## src/rtl/tomasulo_pkg.sv

```systemverilog
// Shared Tomasulo definitions: widths, opcodes, dispatch/CDB word layouts.
// Used by the ALU/CDB unit and the reserve station.
package tomasulo_pkg;

   localparam int TAG_W   = 3;
   localparam int REG_W   = 4;
   localparam int DATA_W  = 16;
   localparam int OP_W    = 4;
   localparam int INSTR_W = TAG_W + OP_W + REG_W + 2 * DATA_W;
   localparam int SOL_W   = REG_W + TAG_W + DATA_W;

   // Dispatch word field positions
   localparam int IN_C_LO   = 0;
   localparam int IN_C_HI   = 15;
   localparam int IN_B_LO   = 16;
   localparam int IN_B_HI   = 31;
   localparam int IN_DST_LO = 32;
   localparam int IN_DST_HI = 35;
   localparam int IN_OP_LO  = 36;
   localparam int IN_OP_HI  = 39;
   localparam int IN_TAG_LO = 40;
   localparam int IN_TAG_HI = 42;

   // CDB solution word field positions
   localparam int SOL_RES_LO = 0;
   localparam int SOL_RES_HI = 15;
   localparam int SOL_TAG_LO = 16;
   localparam int SOL_TAG_HI = 18;
   localparam int SOL_DST_LO = 19;
   localparam int SOL_DST_HI = 22;

   localparam logic [OP_W-1:0] OP_ADD = 4'b0000;
   localparam logic [OP_W-1:0] OP_SUB = 4'b0001;
   localparam logic [OP_W-1:0] OP_AND = 4'b0010;
   localparam logic [OP_W-1:0] OP_OR  = 4'b0011;
   localparam logic [OP_W-1:0] OP_XOR = 4'b0100;
   localparam logic [OP_W-1:0] OP_SLT = 4'b0101;
   localparam logic [OP_W-1:0] OP_SLL = 4'b0110;
   localparam logic [OP_W-1:0] OP_MUL = 4'b0111;

   typedef struct packed {
      logic [TAG_W-1:0]  tag;
      logic [OP_W-1:0]   op;
      logic [REG_W-1:0]  dest;
      logic [DATA_W-1:0] b;
      logic [DATA_W-1:0] c;
   } dispatch_t;

   typedef struct packed {
      logic [REG_W-1:0]  dest;
      logic [TAG_W-1:0]  tag;
      logic [DATA_W-1:0] result;
   } cdb_word_t;

   typedef struct packed {
      logic              valid;
      logic [TAG_W-1:0]  tag;
      logic [REG_W-1:0]  dest;
      logic [DATA_W-1:0] a;
      logic [DATA_W-1:0] b;
   } mul_stage_t;

   // Opcode bit 3 marks memory ops, which never execute here
   function automatic logic is_mem_op(input logic [OP_W-1:0] op);
      return op[OP_W-1];
   endfunction

   // Single-cycle ALU; B is the left operand, everything wraps at 16 bits
   function automatic logic [DATA_W-1:0] alu_exec(
      input logic [OP_W-1:0]   op,
      input logic [DATA_W-1:0] b,
      input logic [DATA_W-1:0] c
   );
      logic [DATA_W-1:0] r;
      r = '0;
      case (op)
         OP_ADD:  r = b + c;
         OP_SUB:  r = b - c;
         OP_AND:  r = b & c;
         OP_OR:   r = b | c;
         OP_XOR:  r = b ^ c;
         OP_SLT:  r = ($signed(b) < $signed(c)) ? 16'd1 : 16'd0;
         OP_SLL:  r = b << c[3:0];
         OP_MUL:  r = b * c;
         default: r = '0;
      endcase
      return r;
   endfunction

endpackage

```

## src/rtl/result_fifo.sv

```systemverilog
// Show-ahead result FIFO between the writeback slot and the CDB.
// Ports: push_i/data_i write, pop_i drops head data_o, count_o/full_o/empty_o status.
module result_fifo #(
   parameter  int DEPTH = 4,
   parameter  int WIDTH = 23,
   localparam int PTR_W = $clog2(DEPTH),
   localparam int CNT_W = $clog2(DEPTH) + 1
) (
   input  logic             clock_i,
   input  logic             reset_i,
   input  logic             push_i,
   input  logic [WIDTH-1:0] data_i,
   input  logic             pop_i,
   output logic [WIDTH-1:0] data_o,
   output logic [CNT_W-1:0] count_o,
   output logic             full_o,
   output logic             empty_o
);

   logic [WIDTH-1:0] mem_q [DEPTH];
   logic [PTR_W-1:0] wr_ptr_q, wr_ptr_d;
   logic [PTR_W-1:0] rd_ptr_q, rd_ptr_d;
   logic [CNT_W-1:0] count_q, count_d;
   logic             do_push;
   logic             do_pop;

   assign empty_o = (count_q == '0);
   assign full_o  = (count_q == CNT_W'(DEPTH));
   assign count_o = count_q;
   assign data_o  = mem_q[rd_ptr_q];

   // A pop when full frees the slot the push lands in this same edge
   assign do_pop  = pop_i && !empty_o;
   assign do_push = push_i && (!full_o || do_pop);

   always_comb begin
      wr_ptr_d = wr_ptr_q;
      rd_ptr_d = rd_ptr_q;
      count_d  = count_q;
      if (do_push) wr_ptr_d = wr_ptr_q + 1'b1;
      if (do_pop)  rd_ptr_d = rd_ptr_q + 1'b1;
      unique case ({do_push, do_pop})
         2'b10:   count_d = count_q + 1'b1;
         2'b01:   count_d = count_q - 1'b1;
         default: count_d = count_q;
      endcase
   end

   always_ff @(posedge clock_i) begin
      if (reset_i) begin
         wr_ptr_q <= '0;
         rd_ptr_q <= '0;
         count_q  <= '0;
      end else begin
         wr_ptr_q <= wr_ptr_d;
         rd_ptr_q <= rd_ptr_d;
         count_q  <= count_d;
      end
   end

   always_ff @(posedge clock_i) begin
      if (do_push) mem_q[wr_ptr_q] <= data_i;
   end

   always_ff @(posedge clock_i) begin
      if (!reset_i) begin
         assert (!(push_i && full_o && !pop_i))
            else $error("result_fifo: push when full");
      end
   end

endmodule

```

## src/rtl/alu_cdb_unit.sv

```systemverilog
// ALU functional unit: single-cycle ops plus pipelined MUL, results broadcast on the CDB.
// Ports: run/instruction_in dispatch, ready back-pressure, store_cdb/solution/cdb_grant CDB, busy.
module alu_cdb_unit
   import tomasulo_pkg::*;
#(
   parameter int FIFO_DEPTH = 4,
   parameter int MUL_LAT    = 3
) (
   input  logic               clock,
   input  logic               reset,
   input  logic               run,
   input  logic [INSTR_W-1:0] instruction_in,
   output logic               ready,
   input  logic               cdb_grant,
   output logic               store_cdb,
   output logic [SOL_W-1:0]   solution,
   output logic               busy
);

   localparam int CNT_W = $clog2(FIFO_DEPTH) + 1;
   localparam int OCC_W = CNT_W + 1;

   dispatch_t  disp;
   mul_stage_t mul_s1_q, mul_s1_d;
   mul_stage_t mul_s2_q, mul_s2_d;
   cdb_word_t  wb_q, wb_d;
   logic       wb_valid_q, wb_valid_d;
   logic       err_sticky_q, err_sticky_d;
   logic       err_sticky;

   logic             accept;
   logic             alu_fire;
   logic             mul_fire;
   logic             mem_drop;
   logic [OCC_W-1:0] occ;

   cdb_word_t        fifo_head;
   logic [CNT_W-1:0] fifo_count;
   logic             fifo_full;
   logic             fifo_empty;
   logic             fifo_pop;

   assign disp = dispatch_t'(instruction_in);

   assign accept   = run && ready;
   assign mem_drop = accept && is_mem_op(disp.op);
   assign mul_fire = accept && !is_mem_op(disp.op) && (disp.op == OP_MUL);
   assign alu_fire = accept && !is_mem_op(disp.op) && (disp.op != OP_MUL);

   // Writeback slot and MUL stages count as reserved FIFO space
   assign occ = OCC_W'(fifo_count)
              + OCC_W'(mul_s1_q.valid)
              + OCC_W'(mul_s2_q.valid)
              + OCC_W'(wb_valid_q);

   // s2 leaving next edge would collide with a single-cycle op
   assign ready = !mul_s2_q.valid && (occ < OCC_W'(FIFO_DEPTH));

   assign busy = mul_s1_q.valid || mul_s2_q.valid
              || wb_valid_q || (fifo_count != '0);

   assign err_sticky = err_sticky_q;

   // MUL: s1 latches operands, s2 holds the product, the wb slot is stage three
   always_comb begin
      mul_s1_d       = '0;
      mul_s1_d.valid = mul_fire;
      mul_s1_d.tag   = disp.tag;
      mul_s1_d.dest  = disp.dest;
      mul_s1_d.a     = disp.b;
      mul_s1_d.b     = disp.c;

      mul_s2_d       = '0;
      mul_s2_d.valid = mul_s1_q.valid;
      mul_s2_d.tag   = mul_s1_q.tag;
      mul_s2_d.dest  = mul_s1_q.dest;
      mul_s2_d.a     = mul_s1_q.a * mul_s1_q.b;
   end

   always_comb begin
      wb_d       = '0;
      wb_valid_d = 1'b0;
      unique case (1'b1)
         mul_s2_q.valid: begin
            wb_valid_d  = 1'b1;
            wb_d.dest   = mul_s2_q.dest;
            wb_d.tag    = mul_s2_q.tag;
            wb_d.result = mul_s2_q.a;
         end
         alu_fire: begin
            wb_valid_d  = 1'b1;
            wb_d.dest   = disp.dest;
            wb_d.tag    = disp.tag;
            wb_d.result = alu_exec(disp.op, disp.b, disp.c);
         end
         default: ;
      endcase
   end

   assign err_sticky_d = err_sticky_q || mem_drop;

   always_ff @(posedge clock) begin
      if (reset) begin
         mul_s1_q     <= '0;
         mul_s2_q     <= '0;
         wb_q         <= '0;
         wb_valid_q   <= 1'b0;
         err_sticky_q <= 1'b0;
      end else begin
         mul_s1_q     <= mul_s1_d;
         mul_s2_q     <= mul_s2_d;
         wb_q         <= wb_d;
         wb_valid_q   <= wb_valid_d;
         err_sticky_q <= err_sticky_d;
      end
   end

   always_ff @(posedge clock) begin
      if (!reset) begin
         assert (MUL_LAT == 3)
            else $error("alu_cdb_unit: only MUL_LAT=3 is supported");
      end
   end

   assign fifo_pop = cdb_grant && !fifo_empty;

   result_fifo #(
      .DEPTH (FIFO_DEPTH),
      .WIDTH (SOL_W)
   ) u_result_fifo (
      .clock_i (clock),
      .reset_i (reset),
      .push_i  (wb_valid_q),
      .data_i  (wb_q),
      .pop_i   (fifo_pop),
      .data_o  (fifo_head),
      .count_o (fifo_count),
      .full_o  (fifo_full),
      .empty_o (fifo_empty)
   );

   assign store_cdb = !fifo_empty;
   assign solution  = fifo_empty ? '0 : fifo_head;

   logic unused_full;
   assign unused_full = fifo_full;

endmodule
```

## config.mk

```make
export PLATFORM = asap7
export DESIGN_NAME = alu_cdb_unit
export DESIGN_NICKNAME = d
export VERILOG_FILES = /design/src/rtl/tomasulo_pkg.sv /design/src/rtl/result_fifo.sv /design/src/rtl/alu_cdb_unit.sv
export SDC_FILE = /design/constraint.sdc
export NUM_CORES = 1
export LEC_CHECK = 0
export ABC_AREA = 0
export BUFFER_PORTS_ARGS = -buffer_cell BUFx2_ASAP7_75t_R
export CAP_MARGIN = 20
export CORE_AREA = 2.5 2.5 27.1 27.3
export CORNER = WC
export DETAILED_ROUTE_END_ITERATION = 7
export DIE_AREA = 0 0 29.6 29.8
export HOLD_SLACK_MARGIN = 5.0
export PLACE_DENSITY_LB_ADDON = 0.15
export SLEW_MARGIN = 10
export SYNTH_ARGS = -nofsm -noshare
export SYNTH_HDL_FRONTEND = slang
export SYNTH_SLANG_ARGS = --single-unit
```

## constraint.sdc

```tcl
# times in ps, capacitances in fF
create_clock -name clock -period 1120 [get_ports clock]
set_input_delay 56 -clock clock [delete_from_list [all_inputs] [get_ports clock]]
set_output_delay 56 -clock clock [all_outputs]
set_load 5 [all_outputs]
```

======== After elaboration in Yosys (flattened, before gate mapping) ========
Memories as Yosys holds them, arrays and structs flattened. A register that Yosys moved wholly into a read port is not among the register bits.
Index checks and enable logic that the tools add are counted.
Widths: inputs -> output; s select.
cells by class
  add/subtract/negate cells ............... 9
  multipliers ............................. 2
  magnitude comparators ................... 2
  equality and inequality tests ........... 11
  shift operators ......................... 1
  multiplexer cells ....................... 10
  bitwise logic cells ..................... 3
  reduce and logical (&&, ||, !) cells .... 21
operator list
  operator             count
  $pmux 16 s8          1
  $pmux 23 s2          1
  $mul 16x16->16       2
  $mux 23              1
  $add 16x16->16       1
  $and 16x16->16       1
  $eq 4x3->1 const B   4
  $lt 16x16->1         1
  $or 16x16->16        1
  $shl 16x4->16        1
  $sub 16x16->16       1
  $xor 16x16->16       1
  $add 4x1->4          2
  $eq 4x2->1 const B   2
  $logic_and 1x1->1    8
  $pmux 3 s2           1
  $add 2x1->2 const B  2
  $add 3x1->4          1
  $eq 4x1->1 const B   1
  $logic_not 1->1      4
  $logic_not 4->1      1
  $logic_or 1x1->1     4
  $lt 4x3->1 const B   1
  $mux 1               4
  11 further kinds     12
storage, ports and cells
  register bits after elaboration ......... 95
  bits in writable memories ............... 92
  bits of input ports ..................... 47
  output and inout port bits .............. 26
  memories ................................ 1
memories
  memory               depth  width  read ports  clocked after memory_dff  write ports  RTL line           RTL
  u_result_fifo.mem_q  4      23     1           1                         1            result_fifo.sv:20  logic [WIDTH-1:0] mem_q [DEPTH];

======== Logic depth before layout (Yosys ltp) ========
  word-level depth ........................ 10
  depth in mapped cells ................... 24

======== Modules after synthesis ========
A second synthesis with hierarchy kept.
unflattened totals
  cell total of the unflattened synthesis .. 2,161
  area, all modules ....................... 254.508 µm²
by module, submodules not included
  module        instances  cells each  area each (µm²)  sequential area each (µm²)
  alu_cdb_unit  1          1,601       185.501          25.661
  result_fifo   1          560         69.007           29.452

======== Least setup slack after synthesis ========
OpenSTA, ideal clock, no wires.
  path kind ............................... flip-flop to flip-flop
  start ................................... register mul_s1_q[1] (netlist bit)
  end ..................................... register mul_s2_q[31] (netlist bit)
  data arrival time ....................... 1,185.9 ps
  slack ................................... -94.0 ps
  stages on the path, launching flop included .. 23
  cell sequence ........................... DFFHQNx1 -> BUFx2 -> BUFx2 -> NOR2x1 -> FAx1 -> XOR2x2 -> AND3x1 -> BUFx2 -> FAx1 -> XOR2x2 -> FAx1 -> INVx1 -> FAx1 -> MAJx2 -> MAJx2 -> MAJx2 -> MAJx2 -> MAJx2 -> MAJx2 -> MAJx2 -> MAJx2 -> XNOR2x2 -> AND2x2
between the ends
  cells in the longest elaborated chain, start to end .. 1
RTL lines
  item                      RTL line             RTL
  start: declaration        alu_cdb_unit.sv:24   mul_stage_t mul_s1_q, mul_s1_d;
  start signal: assignment  alu_cdb_unit.sv:110  mul_s1_q <= mul_s1_d;
  $mul 16x16->16            alu_cdb_unit.sv:77   mul_s2_d.a = mul_s1_q.a * mul_s1_q.b;
  end signal: assignment    alu_cdb_unit.sv:111  mul_s2_q <= mul_s2_d;
  end: declaration          alu_cdb_unit.sv:25   mul_stage_t mul_s2_q, mul_s2_d;
Every way passes these cells.
A chain may end at the register's enable or synchronous reset.

======== Final worst setup path ========
  start ................................... register mul_s1_q[18] (netlist bit)
  end ..................................... register mul_s2_q[31] (netlist bit)
The elaborated chain is that of the path after synthesis.

==> flow_summary.json <==
{
  "setup_viol": 1,
  "hpwl_um": 4240,
  "r2r_slack_ps": -3,
  "rsz0062_at_grt": "true",
  "m3_length_um": 2870,
  "layout.nets": 2251,
  "dieArea_um2": 882,
  "wl_per_cell_um": 2.46,
  "final.setup.tns_ps": -2.51,
  "post_route_cells_drive_above_1_share_pct": 42.1,
  "synth.most_common_cell": "INVx1",
  "slew_violations": 0,
  "syn-cell-area_um2": 239,
  "max_clock_freq_mhz": 891,
  "finalCritPeriodShare_pct": 100,
  "yosysUniqueCellTypes": 39,
  "synth_top_flop_cell": "DFFHQNx1",
  "synth-warning-count": 1,
  "r2r-end": "mul_s2_q[31]",
  "clock_latency_ps": 120,
  "postLayoutCoreUtil_pct": 43.3,
  "total_power_uw": 627,
  "synthArstFlopShare_pct": 0,
  "cp_max_fo": 5,
  "dr.pass1.iters": 3,
  "pwr_density_cell_nw_per_um2": 2400,
  "clock_path_buffers": 2,
  "start_kind": "flop",
  "synthTopCellsByCount": "INVx1, DFFHQNx1, AND2x2",
  "yosys-top-cells-area": "DFFHQNx1, FAx1, XNOR2x2",
  "whs_endpoint": "mul_s1_q[7]",
  "synth.largest_area_cell": "DFFHQNx1",
  "layout_setup_ws_ps": -2.51,
  "grt_pass1_vias": 15400,
  "status": "complete, but fails checks",
  "wl_m4_um": 351,
  "vias": 16600,
  "grt_pass1_wl_um": 8570,
  "routed_wl_um": 5600,
  "dieHeight_um": 29.8,
  "violations": "negative setup slack",
  "core_area_um2": 602,
  "relSlewSlack_pct": 19.1,
  "fin_skew_ps": 10.8,
  "critical_path_arrival_ps": 1217,
  "cp-end-kind": "flop",
  "initial_utilization_pct": 39.7,
  "ctsRootBufferMaster": "BUFx8",
  "worstMarginPinSlew_ps": 259,
  "drc": 0,
  "clock-sinks": 189,
  "path_clk_slew_ps": 21,
  "postRouteAntennaNets": 0,
  "min_path_cells": 2,
  "cp.required_ps": 1214,
  "syn_inst": 1988,
  "drt_iter0_drc": 363,
  "stdcell_count": 2282,
  "port_buffers": 72,
  "grt_usage_pct": 7.68,
  "die_w_um": 29.6,
  "wl_m2_um": 2290,
  "htreeDepth": 4,
  "cts_buffers": 17,
  "io_pins": 73,
  "synth_nets": 2152,
  "viasPerCell": 7.25,
  "p_leak_uw": 3.11,
  "synth_seq_area_share_pct": 23.1,
  "grt_start_max_net_pins": 58,
  "antenna_cells": 0,
  "syn_to_final_growth_pct": 9.15,
  "maxCapViolCount": 0,
  "overflow": 0,
  "r2r-start": "mul_s1_q[18]",
  "fin_crit_ps": 1123,
  "rows": 91,
  "synth_top_area_share_pct": 23.1,
  "routabilityCongestion": 0.575,
  "peakVddDrop_mv": 1.26,
  "worst-r2r-cell-count": 21,
  "hold_violations": 0,
  "cts_tree": "built",
  "synth.avg_cell_area_um2": 0.120,
  "hold_start": "instruction_in[7]",
  "min_path_type": "input pin to flop",
  "synth_seq_cells": 189,
  "dp.cells": 2180,
  "worstSetupPathType": "flop to flop"
}
[cell families (layout without fill, tap and decap cells)]
| family | after synthesis | in the layout | share of synthesized area (%) |
|---|---|---|---|
| flops | 189 | 189 | 23.1 |
| compound gates | 400 | 400 | 19.3 |
| xor+xnor | 164 | 164 | 11.0 |
| simple gates | 645 | 645 | 24.0 |
| buf+inv | 417 | 529 | 9.59 |
| fa+ha+maj | 173 | 173 | 13.1 |
[through the flow]
stage          hold WS [ps]  setup slack, ps  cell area [µm²]
3_3_place_gp           72.1            -40.1              246
4_1_cts                5.30            -3.24              259
3_5_place_dp           72.1            -41.0              246
5_1_grt                7.14            -38.9              261
6_report               11.1            -2.51              261
2_1_floorplan          59.3            -30.3              240
[area by class of cell]
cell class | count | area [µm²]
Inverter | 263 | 11.6
Tap cell | 182 | 5.31
Fill cell | 3022 | 341
Timing Repair Buffer | 234 | 19.0
Clock inverter | 14 | 2.83
Clock buffer | 18 | 5.74
Sequential cell | 189 | 55.2
Multi-Input combinational cell | 1382 | 161
[worst max-delay path: stages (launching register included)]
cell and delay (ps):
DFFHQNx1 86, BUFx6f 39, NOR2x2 18, FAx1 65, BUFx3 37, XOR2x2 53
AND3x1 54, FAx1 95, XOR2x2 57, FAx1 77, INVx1 26, FAx1 41
MAJx2 58, MAJx2 48, MAJx2 44, MAJx2 45, MAJx2 44, MAJx2 45
MAJx2 43, MAJx2 45, XNOR2x2 44, AND2x2 28
[placed cells by master, fill, tap and decap left out, drive strengths merged, types with 11 or more instances in the layout]
master  Yosys  routed
FA        117     117
AO221      14      14
NOR2      168     168
AND2      184     184
XNOR2     111     111
DFFHQN    189     189
INV       263     271
BUF       154     252
OR2        48      48
MAJ        56      56
AO21       65      65
OA211      77      77
AND3       94      94
OR4        11      11
OR3        27      27
NAND2      94      94
OAI21      17      17
XOR2       53      53
AOI21     119     119
OA21       59      59
[how the worst max path moves through the flow]
stage | start | end | cells past startpoint
after CTS | mul_s1_q[18] | mul_s2_q[31] | 20
final | mul_s1_q[18] | mul_s2_q[31] | 21
after global routing | mul_s1_q[18] | mul_s2_q[31] | 21
after detailed placement | mul_s1_q[19] | mul_s2_q[31] | 20
after global placement | mul_s1_q[21] | mul_s2_q[31] | 16
after floorplan | mul_s1_q[2] | mul_s2_q[31] | 22
[routing by layer]
metal  share of wire [%]  global-route usage (%)  vias up
M5                   1.7                    1.38        0
M3                    51                    16.2      614
M2                    41                    17.8     9537
M6                     0                       0        0
M1                     -                       -     6336
M4                   6.3                    1.62       65
M7                     0                       0        -
[flip-flops by register name, summed over array words and instances (netlist names), named ones only]
signal,cells
u_result_fifo.rd_ptr_q,2
mul_s2_q,24
u_result_fifo.count_o,3
wb_q,23
u_result_fifo.mem_q,92
mul_s1_q,40
u_result_fifo.wr_ptr_q,2
wb_valid_q,1
[where the power goes]
group | switching, µW | internal, µW | total (µW)
combinational | 117 | 134 | 254
sequential | 14.9 | 189 | 204
clock | 74.2 | 95.0 | 169
total | 206 | 418 | 627
[timing repair]
item,in CTS,in global routing
endpoints found under the hold margin,37,2
endpoints found under the setup margin,2,4
gates resized for setup,4,6
setup buffers,20,11
pin swaps,15,16
hold buffers,32,1
Power figures use the tool's default switching activity.
